--- config.mk ---
export PLATFORM = ihp-sg13g2
export DESIGN_NAME = program_loader_flat
export DESIGN_NICKNAME = d
export VERILOG_FILES = /design/src/rtl/program_loader_if.sv /design/src/rtl/program_loader.sv /design/src/flat_wrapper.sv
export SDC_FILE = /design/constraint.sdc
export NUM_CORES = 1
export LEC_CHECK = 0
export ABC_AREA = 1
export BUFFER_PORTS_ARGS = -buffer_cell sg13g2_buf_2
export CORE_UTILIZATION = 45
export DETAILED_ROUTE_END_ITERATION = 10
export HOLD_SLACK_MARGIN = 0.12
export PLACE_DENSITY = 0.68
export SLEW_MARGIN = 20
export SYNTH_ARGS = -nofsm -noshare
export SYNTH_HDL_FRONTEND = slang
export SYNTH_SLANG_ARGS = --single-unit
export TNS_END_PERCENT = 50
--- constraint.sdc ---
create_clock -name clk -period 3.2 [get_ports clk]
set_clock_uncertainty 0.1 [all_clocks]
set_input_delay 0.48 -clock clk [delete_from_list [all_inputs] [get_ports clk]]
set_output_delay 0.48 -clock clk [all_outputs]
set_load 0.01 [all_outputs]
--- src/rtl/program_loader_if.sv ---
// Byte-stream and instruction-memory bus for program_loader.
// master = stream source / observer, slave = the loader itself.
interface program_loader_if #(
    parameter int SIZE   = 32,
    parameter int ADDR_W = 9
);
    logic              start;
    logic              in_valid;
    logic [7:0]        in_data;
    logic              in_ready;
    logic              imem_we;
    logic [ADDR_W-1:0] imem_addr;
    logic [SIZE-1:0]   imem_din;
    logic              cpu_hold;
    logic              done;
    logic              err;
    logic [ADDR_W:0]   words_loaded;

    modport master (
        output start, in_valid, in_data,
        input  in_ready, imem_we, imem_addr, imem_din,
        input  cpu_hold, done, err, words_loaded
    );

    modport slave (
        input  start, in_valid, in_data,
        output in_ready, imem_we, imem_addr, imem_din,
        output cpu_hold, done, err, words_loaded
    );
endinterface

--- src/rtl/program_loader.sv ---
// Boot loader: packs a big-endian byte stream (header N, then N words) into imem from address 0.
// Optional trailing XOR checksum word is enabled with macro LOADER_CHECKSUM_EN.
module program_loader #(
    parameter int SIZE      = 32,
    parameter int ADDR_W    = 9,
    parameter int MEM_DEPTH = 512
) (
    input logic             clk,
    input logic             reset,
    program_loader_if.slave bus
);

    typedef enum logic [2:0] {
        S_IDLE,
        S_HDR,
        S_LOAD,
        S_FIN,
`ifdef LOADER_CHECKSUM_EN
        S_CHK,
`endif
        S_DONE,
        S_ERR
    } state_e;

    state_e            state_q;
    logic [1:0]        byteCnt_q;
    logic [SIZE-9:0]   shift_q;
    logic [ADDR_W:0]   count_q;
    logic [ADDR_W:0]   wordsLoaded_q;
    logic              inReady_q;
    logic              imemWe_q;
    logic [ADDR_W-1:0] imemAddr_q;
    logic [SIZE-1:0]   imemDin_q;
    logic              cpuHold_q;
    logic              done_q;
    logic              err_q;
`ifdef LOADER_CHECKSUM_EN
    logic [SIZE-1:0]   xorSum_q;
`endif

    logic            accept_d;
    logic            wordDone_d;
    logic            lastWord_d;
    logic [SIZE-1:0] word_d;

    assign accept_d   = bus.in_valid & inReady_q;
    assign word_d     = {shift_q, bus.in_data};
    assign wordDone_d = accept_d && (byteCnt_q == 2'd3);
    assign lastWord_d = (wordsLoaded_q + (ADDR_W+1)'(1)) == count_q;

    assign bus.in_ready     = inReady_q;
    assign bus.imem_we      = imemWe_q;
    assign bus.imem_addr    = imemAddr_q;
    assign bus.imem_din     = imemDin_q;
    assign bus.cpu_hold     = cpuHold_q;
    assign bus.done         = done_q;
    assign bus.err          = err_q;
    assign bus.words_loaded = wordsLoaded_q;

    always_ff @(posedge clk) begin
        if (!reset) begin
            state_q       <= S_IDLE;
            byteCnt_q     <= '0;
            shift_q       <= '0;
            count_q       <= '0;
            wordsLoaded_q <= '0;
            inReady_q     <= 1'b0;
            imemWe_q      <= 1'b0;
            imemAddr_q    <= '0;
            imemDin_q     <= '0;
            cpuHold_q     <= 1'b1;
            done_q        <= 1'b0;
            err_q         <= 1'b0;
`ifdef LOADER_CHECKSUM_EN
            xorSum_q      <= '0;
`endif
        end else begin
            imemWe_q <= 1'b0;
            if (accept_d) begin
                shift_q   <= word_d[SIZE-9:0];
                byteCnt_q <= byteCnt_q + 2'd1;
            end

            case (state_q)
                S_IDLE, S_DONE, S_ERR: begin
                    if (bus.start) begin
                        state_q       <= S_HDR;
                        inReady_q     <= 1'b1;
                        cpuHold_q     <= 1'b1;
                        done_q        <= 1'b0;
                        err_q         <= 1'b0;
                        wordsLoaded_q <= '0;
                        byteCnt_q     <= '0;
`ifdef LOADER_CHECKSUM_EN
                        xorSum_q      <= '0;
`endif
                    end
                end

                S_HDR: begin
                    if (wordDone_d) begin
                        if (word_d == '0) begin
`ifdef LOADER_CHECKSUM_EN
                            state_q   <= S_CHK;
`else
                            state_q   <= S_DONE;
                            inReady_q <= 1'b0;
                            done_q    <= 1'b1;
                            cpuHold_q <= 1'b0;
`endif
                        end else if (word_d > SIZE'(MEM_DEPTH)) begin
                            state_q   <= S_ERR;
                            inReady_q <= 1'b0;
                            err_q     <= 1'b1;
                        end else begin
                            state_q <= S_LOAD;
                            count_q <= word_d[ADDR_W:0];
                        end
                    end
                end

                // The word count doubles as the write address of the word being completed.
                S_LOAD: begin
                    if (wordDone_d) begin
                        imemWe_q      <= 1'b1;
                        imemAddr_q    <= wordsLoaded_q[ADDR_W-1:0];
                        imemDin_q     <= word_d;
                        wordsLoaded_q <= wordsLoaded_q + (ADDR_W+1)'(1);
`ifdef LOADER_CHECKSUM_EN
                        xorSum_q      <= xorSum_q ^ word_d;
                        if (lastWord_d) state_q <= S_CHK;
`else
                        if (lastWord_d) begin
                            state_q   <= S_FIN;
                            inReady_q <= 1'b0;
                        end
`endif
                    end
                end

                // Release the CPU only after the final write cycle has gone out.
                S_FIN: begin
                    state_q   <= S_DONE;
                    done_q    <= 1'b1;
                    cpuHold_q <= 1'b0;
                end

`ifdef LOADER_CHECKSUM_EN
                S_CHK: begin
                    if (wordDone_d) begin
                        inReady_q <= 1'b0;
                        if (word_d == xorSum_q) begin
                            state_q   <= S_DONE;
                            done_q    <= 1'b1;
                            cpuHold_q <= 1'b0;
                        end else begin
                            state_q <= S_ERR;
                            err_q   <= 1'b1;
                        end
                    end
                end
`endif

                default: state_q <= S_IDLE;
            endcase
        end
    end

endmodule
--- src/flat_wrapper.sv ---
// flat-port wrapper written by rule: the top's interface ports become plain ports
module program_loader_flat 
#(
    parameter int SIZE      = 32,
    parameter int ADDR_W    = 9,
    parameter int MEM_DEPTH = 512
)
  (clk, reset, bus_start, bus_in_valid, bus_in_data, bus_in_ready, bus_imem_we, bus_imem_addr, bus_imem_din, bus_cpu_hold, bus_done, bus_err, bus_words_loaded);
  program_loader_if #(.SIZE(SIZE), .ADDR_W(ADDR_W)) bus_i ();
  input logic clk;
  input logic reset;
  input wire logic [$bits(bus_i.start)-1:0] bus_start;
  input wire logic [$bits(bus_i.in_valid)-1:0] bus_in_valid;
  input wire logic [$bits(bus_i.in_data)-1:0] bus_in_data;
  output wire logic [$bits(bus_i.in_ready)-1:0] bus_in_ready;
  output wire logic [$bits(bus_i.imem_we)-1:0] bus_imem_we;
  output wire logic [$bits(bus_i.imem_addr)-1:0] bus_imem_addr;
  output wire logic [$bits(bus_i.imem_din)-1:0] bus_imem_din;
  output wire logic [$bits(bus_i.cpu_hold)-1:0] bus_cpu_hold;
  output wire logic [$bits(bus_i.done)-1:0] bus_done;
  output wire logic [$bits(bus_i.err)-1:0] bus_err;
  output wire logic [$bits(bus_i.words_loaded)-1:0] bus_words_loaded;
  assign bus_i.start = bus_start;
  assign bus_i.in_valid = bus_in_valid;
  assign bus_i.in_data = bus_in_data;
  assign bus_in_ready = bus_i.in_ready;
  assign bus_imem_we = bus_i.imem_we;
  assign bus_imem_addr = bus_i.imem_addr;
  assign bus_imem_din = bus_i.imem_din;
  assign bus_cpu_hold = bus_i.cpu_hold;
  assign bus_done = bus_i.done;
  assign bus_err = bus_i.err;
  assign bus_words_loaded = bus_i.words_loaded;
  program_loader #(.SIZE(SIZE), .ADDR_W(ADDR_W), .MEM_DEPTH(MEM_DEPTH)) u_core (.clk(clk), .reset(reset), .bus(bus_i));
endmodule
* Word level (Yosys, flattened, before mapping)
Index checks and enable logic that the tools add are counted.
Storage, ports and cells: input bits 12, logic and storage cells 81, bits in registers 95, output and inout port bits 56
Cells by class: reduce and logical (&&, ||, !) cells 16, multiplexer cells 32, bitwise gates (word level) 3, equal/unequal tests 15, $add $sub $neg 2, order comparisons 1
Operators by type and width (count):
- $gt A32 B10 Y1 const B | 1
- $logic_not A32 Y1 | 1
- $mux W10 | 2
- $pmux W10 S2 | 1
- $mux W3 | 6
- $mux W1 | 15
- $pmux W3 S4 | 1
- $reduce_and A4 Y1 | 3
- $add A10 B1 Y10 const B | 1
- $eq A10 B10 Y1 | 1
- $ne A2 B1 Y1 const B | 5
- $pmux W1 S3 | 3
- $eq A3 B2 Y1 const B | 2
- $eq A3 B3 Y1 const B | 2
- $mux W2 | 3
- $reduce_and A6 Y1 | 1
- $reduce_bool A3 Y1 | 2
- $reduce_and A5 Y1 | 1
- $ne A2 B2 Y1 const B | 2
- $reduce_and A2 Y1 | 2
- $reduce_bool A2 Y1 | 2
- $eq A3 B1 Y1 const B | 1
- $logic_not A3 Y1 | 1
- $ne A3 B1 Y1 const B | 1
- 8 further kinds | 9

* Depth between registers and ports, before layout
Gate-level depths: netlist (run 1).
depth in word-level cells 5, mapped depth 15, gate-level depth less buffers 15

* Least setup slack after synthesis (run 1)
Ideal clock, no wire load.
kind input to register, from in bus_in_valid, to reg u_core.inReady_q, in the netlist u_core.bus.in_ready, required time 2.981 ns, path buffers 0, library setup time 0.119 ns, path slack 1.453 ns, data arrival time 1.528 ns, stages 13, cells stage by stage nand2_1 inv_1 nand3_1 a21oi_2 nand3_1 nor3_1 nand3_1 nor3_2 nand2_1 nand2_2 nand2_1 nand2b_2 nor2b_2
On the way: word-level cells in the longest chain between the ends 4, elaborated cells on any way between the ends 5, those cells by class 2 x eq/ne; 1 x bitwise; 2 x reduce/logical
RTL lines:
- start: declaration | RTL line flat_wrapper.sv:13 | input wire logic [$bits(bus_i.in_valid)-1:0] bus_in_valid;
- $and A1 B1 Y1 (*) | RTL line program_loader.sv:46 | assign accept_d = bus.in_valid & inReady_q;
- $logic_and A1 B1 Y1 (*) | RTL line program_loader.sv:48 | assign wordDone_d = accept_d && (byteCnt_q == 2'd3);
- $ne A2 B1 Y1 (no line)
- $reduce_and A6 Y1 (no line) (*)
- end signal: assignment | RTL line program_loader.sv:67 | inReady_q <= 1'b0;
- end signal: assignment | RTL line program_loader.sv:88 | inReady_q <= 1'b1;
- end signal: assignment | RTL line program_loader.sv:107 | inReady_q <= 1'b0;
- end: declaration | RTL line program_loader.sv:30 | logic inReady_q;
Every way passes the cells marked *; elsewhere a longest branch is shown, timed or not. A chain may end at the register's enable or synchronous reset.

* Final worst setup path (run 1)
from reg u_core.shift_q[11], to reg u_core.count_q[4]
On the way: word-level cells in the longest chain between the ends 3, elaborated cells on any way between the ends 5, those cells by class 1 x order compare; 2 x bitwise; 2 x reduce/logical
RTL lines:
- start: declaration | RTL line program_loader.sv:27 | logic [SIZE-9:0] shift_q;
- start signal: assignment | RTL line program_loader.sv:80 | shift_q <= word_d[SIZE-9:0];
- $gt A32 B10 Y1 or $logic_not A32 Y1 (tied branches) | RTL line program_loader.sv:111, program_loader.sv:102
- $not A1 Y1 (no line)
- $reduce_and A4 Y1 (no line) (*)
- end signal: assignment | RTL line program_loader.sv:117 | count_q <= word_d[ADDR_W:0];
- end: declaration | RTL line program_loader.sv:28 | logic [ADDR_W:0] count_q;
Marks and branches as above.

==> metrics.md, run 1 <==
| Metric | Value |
|---|---|
| Outcome | `finished, violations left` |
| Violations in the final reports | `fanout limit` |
| Worst Hold End | `u_core.bus.err$_SDFFE_PN0P_` |
| Number of buffers created by CTS | `17` |
| Power Dens Cells | `265 nW/um2` |
| Startpoint Class | `register` |
| Antenna violations before repair | `0` |
| Global-route wire length before repair | `23800 um` |
| Warnings from Yosys | `1` |
| Total iterations of the first detailed-routing run | `4` |
| Number of buffer and inverter instances along the worst setup path | `2` |
| Placed Cells | `654` |
| I/O pin count | `68` |
| Number of antenna diodes | `0` |
| Worst Hold Depth | `2` |
| Vias in the first global route | `3765` |
| Maximum clock rate | `0.457 GHz` |
| Wire length per cell | `22.0 um` |
| # Post-CTS Setup Buffers | `0` |
| Simple-gate portion of the synthesized area | `12.7%` |
| Dominant combinational cell family by area after synthesis | `compound AO/OA/AOI/OAI gates` |
| Most frequent cells in the layout | `95 x dfrbpq_1, 95 x tiehi, 85 x a21oi_1` |
| Std-Cell Core Area | `17000 um2` |
| Post-route setup TNS | `0 ns` |
| Buffer cell driving the clock tree root | `buf_4` |
| Cell with the largest stage delay on the worst path | `nor4_1` |
| Kind of end point of the critical path | `register` |
| Number of cell instances on the worst register-to-register path | `10` |
| Height of the die | `167 um` |
| Die area | `28000 um2` |
| Origin of the worst min-delay path | `u_core.bus.err$_SDFFE_PN0P_` |
| Level count of the clock H-tree | `4` |
| Gate Count Post-Synth | `478` |
| Total wire length after detailed routing | `14800 um` |
| Total Nets Final | `685` |
| Critical Path Stages | `10` |
| Required time of the worst setup path | `3.31 ns` |
| Mux cell area share after synthesis | `0%` |
| Post-synthesis compound-gate area fraction | `20.1%` |
| Number of input and output port buffers inserted | `67` |
| Mean instance size in the synthesized netlist | `16.5 um2` |
| Hold WS | `0.207 ns` |
| Std-Cell Rows | `34` |
| Effective utilization at floorplan | `46.5%` |
| Xor-xnor portion of the synthesized cell area | `1.47%` |
| Clock Tree Buf Depth | `2` |
| Unrepaired setup endpoints after global routing | `false` |
| Violation count after the first detailed-routing iteration | `173` |
| Final Max Tran Viols | `0` |
| Largest fanout on the critical path | `8` |
| Residual DRC count | `0` |
| Syn-to-layout area delta | `22.8%` |
| Final hold violation count | `0` |
| Pin count of the biggest net entering global routing | `17` |
| GPL Wtd Cong | `0.505` |
| Final ANT Viol Nets | `0` |
| Slack of the worst reg-to-reg path | `1.01 ns` |
| Final clock period utilization by the worst path | `68.4%` |
| Slew of the pin with the lowest slew margin | `0.652 ns` |
| Worst path top cell family by delay | `simple AND/OR/NAND/NOR gates` |
| Clock-pin transition on the worst setup and hold timing paths | `0.04 ns` |
| Worst reg2reg endpoint | `u_core.count_q[4]$_SDFFE_PN0P_` |
| Longest individual stage delay on the worst path | `0.52 ns` |
| Peak supply drop | `2.73 mV` |
| Min-Delay Path Class | `reg2reg` |
| Dominant cell type by area after synthesis | `dfrbpq_1` |
| Number of max-cap violations | `0` |
| Headroom to the max-slew limit | `74.0%` |
| Unique cell type count in the Yosys netlist | `28` |
| Sequential area share after synthesis | `59.0%` |
| Routed via count divided by cell count | `5.45` |
| Critical-path cell list | `inv_1 > nand4_1 > nor3_1 > nand4_1 > a21oi_1 > nand2_1 > nor4_1 > buf_1 > o21ai_1 > a21oi_1` |
| GRT Total Usage | `7.39%` |
| Critical Path AT | `2.30 ns` |
| Seq cells post-synth | `95` |
| Layout cell share with drive strength beyond 1 | `14.4%` |
| Tap Cells | `0` |
| Max-fanout violation count | `1` |
| CTS tree | `done` |
| Leakage power summed over all cells | `495 nW` |
| Final setup viols | `0` |
| Width of the die | `167 um` |
| Synth top area share | `59.0%` |
| Total via count in the routed design | `3662` |
| Combined area of all synthesized cells | `7880 um2` |
| Type of the worst setup path | `reg2reg` |
| Clock tree sinks | `95` |
| Source-to-sink clock delay at the later pin of the worst-skew pair | `0.34 ns` |
| Minimum clock period after layout | `2.19 ns` |
| Ranking of synthesized cells by area | `dfrbpq_1 59%, a21oi_1 9.8%, o21ai_1 9.0%` |
| Cells resized by post-CTS repair | `0` |
| Post-route insts no fill | `672` |
| Final global-route overflow total | `0` |
| Half-perimeter wire length after placement | `11800 um` |
| R2R Path Start | `u_core.shift_q[11]$_SDFFE_PN0P_` |
| Hold bufs inserted after CTS | `0` |
-- layer usage --
metal   track usage, %  vias to the layer above  routed length [um]
Metal1               -                     1979                   -
Metal2            18.7                     1622                8040
Metal3            11.5                       59                6470
Metal4           0.163                        2                 239
Metal5               0                        -                  11
-- registers in the layout, indices dropped and copies added, names as in the netlist --
signal	cells
u_core.bus.imem_addr	9
u_core.count_q	10
u_core.byteCnt_q	2
u_core.bus.done	1
u_core.bus.err	1
u_core.bus.cpu_hold	1
u_core.shift_q	24
u_core.bus.in_ready	1
u_core.bus.imem_din	32
u_core.bus.imem_we	1
u_core.bus.words_loaded	10
u_core.state_q	3
-- stage by stage --
| stage | area (um2) | setup WS, ns | util, % | power (W) |
|---|---|---|---|---|
| floorplan | 8560 | 1.45 | - | 0.00185 |
| global route | 9680 | 0.818 | 57.1 | 0.00266 |
| finish | 9680 | 1.01 | 57.1 | 0.00256 |
| detailed placement | 9280 | 0.910 | 54.7 | 0.00192 |
| global placement | 9280 | 0.967 | 54.7 | 0.00191 |
| CTS | 9680 | 1.06 | 57.1 | 0.00258 |
-- report_power, final --
part | internal [W] | switching, W
Sequential | 0.00168 | 0.0000218
Clock | 0.000378 | 0.000287
Combinational | 0.0000651 | 0.000133
Total | 0.00212 | 0.000442
-- worst max path at each step --
| stage | to | slack (ns) | from |
|---|---|---|---|
| 2_1_floorplan | u_core.bus.in_ready$_SDFFE_PN0P_ | 1.45 | bus_in_valid |
| 3_3_place_gp | u_core.count_q[5]$_SDFFE_PN0P_ | 0.97 | bus_in_data[3] |
| 3_5_place_dp | u_core.count_q[4]$_SDFFE_PN0P_ | 0.91 | bus_in_data[3] |
| 4_1_cts | u_core.count_q[4]$_SDFFE_PN0P_ | 1.06 | u_core.shift_q[3]$_SDFFE_PN0P_ |
| 5_1_grt | u_core.count_q[4]$_SDFFE_PN0P_ | 0.82 | u_core.shift_q[3]$_SDFFE_PN0P_ |
| 6_report | u_core.count_q[4]$_SDFFE_PN0P_ | 1.01 | u_core.shift_q[11]$_SDFFE_PN0P_ |
-- kinds of logic after synthesis --
family	count (synthesis)
simple gates	116
xor+xnor	8
flops	95
buf+inv	86
compound gates	172
other cells	1
-- synth_stat cells, drive strengths merged --
| cell type | count |
|---|---|
| xnor2 | 6 |
| and2 | 1 |
| xor2 | 2 |
| nor3 | 11 |
| and3 | 1 |
| a21oi | 86 |
| nor2 | 35 |
| dfrbpq | 95 |
| a21o | 1 |
| inv | 59 |
| nor2b | 5 |
| a22oi | 7 |
| nand4 | 6 |
| nand3 | 13 |
| nor4 | 4 |
| nand2b | 3 |
| tiehi | 1 |
| o21ai | 78 |
| nand2 | 35 |
| nand3b | 2 |
| buf | 27 |
-- worst min-delay path, cell delays in order (launching register included) --
cell      delay, ns
dfrbpq_1       0.19
a21oi_1        0.05
nor2_1         0.03
-- cell type report --
cell class	count	area, um2
Fill cell	953	7280
Sequential cell	95	4650
Multi-Input combinational cell	296	2700
Timing Repair Buffer	109	916
Tie cell	95	689
Clock buffer	17	392
Inverter	59	325
Clock inverter	1	5.44
Note: power is estimated with default switching activity, not from simulation.
==> run 2: changes to the inputs <==
==> constraint.sdc (replaced) <==
create_clock -name clk -period 2.2 [get_ports clk]
set_clock_uncertainty 0.1 [all_clocks]
set_input_delay 0.33 -clock clk [delete_from_list [all_inputs] [get_ports clk]]
set_output_delay 0.33 -clock clk [all_outputs]
set_load 0.01 [all_outputs]
==> metrics.md, run 2 (synthesis results as in run 1) <==
| Metric | Value |
|---|---|
| Final setup viols | `0` |
| Std-Cell Rows | `34` |
| Final ANT Viol Nets | `0` |
| Number of fillers in the final layout | `928` |
| Final clock period utilization by the worst path | `88.7%` |
| Antenna violations before repair | `0` |
| Minimum clock period after layout | `1.95 ns` |
| Cells resized by post-CTS repair | `0` |
| CTS tree | `done` |
| Violations in the final reports | `fanout limit` |
| Wire length per cell | `21.6 um` |
| Number of cell instances on the worst register-to-register path | `12` |
| Pin count of the biggest net entering global routing | `17` |
| Total via count in the routed design | `3654` |
| Violation count after the first detailed-routing iteration | `137` |
| Maximum clock rate | `0.512 GHz` |
| Unrepaired setup endpoints after global routing | `false` |
| Leakage power summed over all cells | `490 nW` |
| Clock Tree Buf Depth | `2` |
| Number of buffers created by CTS | `17` |
| Metal3 capacity usage during global routing | `11.8%` |
| Required time of the worst setup path | `2.31 ns` |
| GPL Wtd Cong | `0.494` |
| Width of the die | `167 um` |
| Total iterations of the first detailed-routing run | `4` |
| Final global-route overflow total | `0` |
| Level count of the clock H-tree | `4` |
| Final Max Tran Viols | `0` |
| Vias in the first global route | `3777` |
| Hold bufs inserted after CTS | `8` |
| Buffer cell driving the clock tree root | `buf_4` |
| Number of antenna diodes | `0` |
| Power Dens Cells | `381 nW/um2` |
| I/O pin count | `68` |
| Post-route setup TNS | `0 ns` |
| Critical Path AT | `2.06 ns` |
| Largest fanout on the critical path | `8` |
| Routed via count divided by cell count | `5.35` |
| Number of input and output port buffers inserted | `67` |
| Area occupied by registers | `4650 um2` |
| Height of the die | `167 um` |
| Std-Cell Core Area | `17000 um2` |
| Layout cell share with drive strength beyond 1 | `14.2%` |
| Flip-flop count of the largest register after layout | `32` |
| Origin of the worst min-delay path | `bus_in_data[5]` |
| Worst Hold Depth | `3` |
| Startpoint Class | `input port` |
| Number of max-cap violations | `0` |
| Area used by multi-input combinational logic | `2700 um2` |
| # Post-CTS Setup Buffers | `0` |
| Clock tree sinks | `95` |
| Fraction of Metal4 tracks used by global routing | `0.114%` |
| Effective utilization at floorplan | `46.5%` |
| Half-perimeter wire length after placement | `11800 um` |
| Global-route wire length before repair | `24100 um` |
| Tap Cells | `0` |
| Slew of the pin with the lowest slew margin | `0.266 ns` |
| Worst path setup slack after routing | `0.248 ns` |
| Headroom to the max-slew limit | `89.4%` |
| Outcome | `finished, violations left` |
| Max-fanout violation count | `1` |
| GRT Total Usage | `7.45%` |
| Residual DRC count | `0` |
| Worst Hold End | `u_core.bus.imem_din[5]$_SDFFE_PN0P_` |
| Total Nets Final | `696` |
| Total wire length after detailed routing | `14800 um` |
| Worst reg2reg endpoint | `u_core.bus.in_ready$_SDFFE_PN0P_` |
| Metal2 demand-to-capacity share in global routing | `18.7%` |
| R2R Path Start | `u_core.bus.words_loaded[0]$_SDFFE_PN0P_` |
| Min-Delay Path Class | `in2reg` |
| Clock-pin transition on the worst setup and hold timing paths | `0.04 ns` |
| Most frequent cells in the layout | `95 x dfrbpq_1, 95 x tiehi, 85 x a21oi_1` |
| Type of the worst setup path | `in2reg` |
| Syn-to-layout area delta | `24.7%` |
| Die area | `28000 um2` |
| Kind of end point of the critical path | `register` |
| Final hold violation count | `0` |
| Routing layer with the top usage in global route | `Metal2` |
| Placement Setup Slack | `0.272 ns` |
| Slack of the worst reg-to-reg path | `0.36 ns` |
| Peak supply drop | `3.92 mV` |
| Source-to-sink clock delay at the later pin of the worst-skew pair | `0.35 ns` |
-- run 2: changes by cell type in the layout (fill, tap and decap cells not counted) --
| cell | delta |
|---|---|
| dlygate4sd3_1 | +8 |
| buf_1 | +3 |
-- run 2: per-stage QoR --
step / total power (W) / hold slack, ns / instance area [um2] / util [%] / std cells
2_1_floorplan: 0.00269 / 0.170 / 8560 / - / 572
4_1_cts: 0.00377 / 0.121 / 9830 / 58.0 / 683
3_5_place_dp: 0.00279 / 0.193 / 9300 / 54.8 / 657
6_report: 0.00375 / 0.135 / 9830 / 58.0 / 683
5_1_grt: 0.00388 / 0.142 / 9830 / 58.0 / 683
3_3_place_gp: 0.00278 / 0.182 / 9300 / 54.8 / 657
-- run 2: power breakdown --
part	internal (W)	switching, W	total, W
logic	0.000102	0.000193	0.000295
clock network	0.000550	0.000426	0.000976
registers	0.00244	0.0000330	0.00247
-- run 2: how the worst max path moves through the flow --
stage                        start  cells after the start                               end  slack (ns)
floorplan             bus_in_valid                     13  u_core.bus.in_ready$_SDFFE_PN0P_        0.60
global placement      bus_in_valid                     14  u_core.bus.in_ready$_SDFFE_PN0P_        0.26
detailed placement    bus_in_valid                     14  u_core.bus.in_ready$_SDFFE_PN0P_        0.27
CTS                 bus_in_data[3]                     11    u_core.count_q[5]$_SDFFE_PN0P_        0.26
global route        bus_in_data[2]                     11    u_core.count_q[5]$_SDFFE_PN0P_        0.07
finish              bus_in_data[3]                     11    u_core.count_q[5]$_SDFFE_PN0P_        0.25
-- run 2: metal layers --
metal	wire [um]	share of wire (%)
Metal5	5	0.034
Metal4	198	1.3
Metal2	8000	54
Metal3	6550	44
-- run 2: critical path, cell delays in order --
cell,delay [ns]
dlygate4sd3_1,0.36
buf_2,0.09
nor4_1,0.16
nand4_1,0.17
a21oi_1,0.19
nand2_1,0.11
nor4_1,0.12
buf_1,0.18
buf_1,0.17
o21ai_1,0.09
a21oi_1,0.08
-- run 2: layout make-up --
type / instances / share of cell area (%)
Inverter: 59 / 3.30
Sequential cell: 95 / 47.3
Clock buffer: 17 / 3.99
Tie cell: 95 / 7.01
Multi-Input combinational cell: 296 / 27.4
Timing Repair Buffer: 120 / 10.9
Clock inverter: 1 / 0.0554
==> run 3: changes to the inputs <==
--- a/config.mk
+++ b/config.mk
@@ -11,6 +11,7 @@
 export DETAILED_ROUTE_END_ITERATION = 10
 export HOLD_SLACK_MARGIN = 0.12
 export PLACE_DENSITY = 0.68
+export SETUP_SLACK_MARGIN = 0.5
 export SLEW_MARGIN = 20
 export SYNTH_ARGS = -nofsm -noshare
 export SYNTH_HDL_FRONTEND = slang
==> metrics.md, run 3 (synthesis results as in run 1) <==
| Metric | Value |
|---|---|
| Worst path setup slack after routing | `0.499 ns` |
| Final clock period utilization by the worst path | `77.3%` |
| Global-route wire length before repair | `24600 um` |
| Height of the die | `167 um` |
| Level count of the clock H-tree | `4` |
| Number of buffers created by CTS | `17` |
| Cell-internal power | `0.00311 W` |
| Width of the die | `167 um` |
| Net load switching power | `0.000669 W` |
| Total Nets Final | `717` |
| Final global-route overflow total | `0` |
| Largest fanout on the critical path | `6` |
| Min-Delay Path Class | `in2reg` |
| Source-to-sink clock delay at the later pin of the worst-skew pair | `0.34 ns` |
| I/O pin count | `68` |
| Wire length per cell | `22.0 um` |
| Number of antenna diodes | `0` |
| Pin count of the biggest net entering global routing | `17` |
| Unrepaired setup endpoints after global routing | `true` |
| Number of cell instances on the worst register-to-register path | `15` |
| Clock-pin transition on the worst setup and hold timing paths | `0.04 ns` |
| Final hold violation count | `0` |
| Required time of the worst setup path | `2.33 ns` |
| Type of the worst setup path | `reg2reg` |
| Critical Path AT | `1.83 ns` |
| Violation count after the first detailed-routing iteration | `181` |
| Post-route setup TNS | `0 ns` |
| Effective utilization at floorplan | `46.5%` |
| GPL Wtd Cong | `0.494` |
| Placement Setup Slack | `0.272 ns` |
| Residual DRC count | `0` |
| Number of max-cap violations | `0` |
| Worst Hold Depth | `3` |
| Portion of total power attributed to sequential cells | `65.6%` |
| Max-fanout violation count | `1` |
| GRT Total Usage | `7.61%` |
| Clock network fraction of design power | `25.9%` |
| Maximum clock rate | `0.588 GHz` |
| Minimum clock period after layout | `1.70 ns` |
| Syn-to-layout area delta | `28.2%` |
| Share of power burned in combinational logic | `8.4%` |
| Final Max Tran Viols | `0` |
| Clock tree sinks | `95` |
| CTS tree | `done` |
| Switch share | `17.7%` |
| Std-Cell Rows | `34` |
| Fin util | `59.6%` |
| Routed via count divided by cell count | `5.42` |
| Number of fillers in the final layout | `911` |
| Flip-flop count of the largest register after layout | `32` |
| Clock Tree Buf Depth | `2` |
| Startpoint Class | `register` |
| Final setup viols | `0` |
| Kind of end point of the critical path | `register` |
| Outcome | `finished, violations left` |
| Half-perimeter wire length after placement | `11800 um` |
| Total wire length after detailed routing | `15500 um` |
| Peak supply drop | `3.41 mV` |
| Violations in the final reports | `fanout limit` |
| Std-Cell Core Area | `17000 um2` |
| Most common library cell in the layout ignoring fill and taps | `tiehi` |
| Antenna violations before repair | `0` |
| Final ANT Viol Nets | `0` |
| Total iterations of the first detailed-routing run | `4` |
| Die area | `28000 um2` |
| Headroom to the max-slew limit | `91.2%` |
| Total via count in the routed design | `3814` |
| Number of input and output port buffers inserted | `67` |
| Buffer cell driving the clock tree root | `buf_4` |
| Slew of the pin with the lowest slew margin | `0.220 ns` |
| Vias in the first global route | `3810` |
| Final total power | `0.00378 W` |
| Power Dens Cells | `374 nW/um2` |
| Tap Cells | `0` |
| Most frequent cells in the layout | `95 x tiehi, 89 x dfrbpq_1, 84 x a21oi_1` |
| Leakage power summed over all cells | `477 nW` |
| Layout cell share with drive strength beyond 1 | `18.2%` |
==> run 3: path summary, 6_finish.rpt <==
| kind | from | to | slack, ns |
|---|---|---|---|
| worst max-delay path | u_core.bus.words_loaded[1]$_SDFFE_PN0P_ | u_core.bus.in_ready$_SDFFE_PN0P_ | 0.50 |
| worst min-delay path | bus_in_data[6] | u_core.count_q[6]$_SDFFE_PN0P_ | 0.14 |
| worst max register to register | u_core.bus.words_loaded[1]$_SDFFE_PN0P_ | u_core.bus.in_ready$_SDFFE_PN0P_ | 0.50 |
| worst min register to register | u_core.shift_q[21]$_SDFFE_PN0P_ | u_core.shift_q[21]$_SDFFE_PN0P_ | 0.20 |
==> run 3: area by class of cell <==
cell class	instances	area, um2	area share, %
sequential	95	4660	46.2
multi-input combinational	296	2750	27.2
timing repair buffer	141	1270	12.5
tie	95	689	6.82
clock buffer	17	392	3.88
inverter	59	339	3.36
clock inverter	1	5.44	0.0539
==> run 3: metal layers <==
| metal | routed length, um | vias to the layer above | track usage, % |
|---|---|---|---|
| Metal5 | 6 | - | 0 |
| Metal4 | 284 | 2 | 0.0813 |
| Metal3 | 6790 | 72 | 11.9 |
| Metal2 | 8440 | 1692 | 19.4 |
| Metal1 | - | 2048 | - |
==> run 3: power by group through the flow <==
| stage | Sequential (W) | Clock [W] | Combinational [W] |
|---|---|---|---|
| after detailed placement | 0.00250 | 0 | 0.000286 |
| after global placement | 0.00250 | 0 | 0.000283 |
| after global routing | 0.00248 | 0.00106 | 0.000360 |
| after CTS | 0.00248 | 0.000999 | 0.000300 |
| after floorplan | 0.00249 | 0 | 0.000198 |
| final | 0.00248 | 0.000979 | 0.000319 |
==> run 3: repair_timing <==
action / CTS / global route
resized for setup: 4 / 27
setup endpoints to repair: 10 / 28
pin swaps: 3 / 15
cloned: 0 / 0
hold buffers: 8 / 0
setup buffers: 6 / 15
hold endpoints to repair: 14 / 0
==> run 3: worst max-delay path: stages, from the launching register on <==
cell and delay (ns):
dfrbpq_2 0.22, nand2_2 0.08, nor3_2 0.14, nand3_1 0.12
buf_4 0.11, buf_1 0.07, buf_1 0.07, nand2_1 0.05
a21o_1 0.11, nand3_1 0.10, nor3_2 0.12, nand2_2 0.06
nand2_2 0.07, nand2_2 0.06, nand2b_2 0.03, nor2b_2 0.09
==> run 3: per-stage QoR <==
stage / cells / cell area [um2] / hold slack, ns
after floorplan: 572 / 8560 / 0.170
after global placement: 657 / 9300 / 0.182
after detailed placement: 657 / 9300 / 0.193
after CTS: 689 / 9910 / 0.120
after global routing: 704 / 10100 / 0.124
final: 704 / 10100 / 0.139
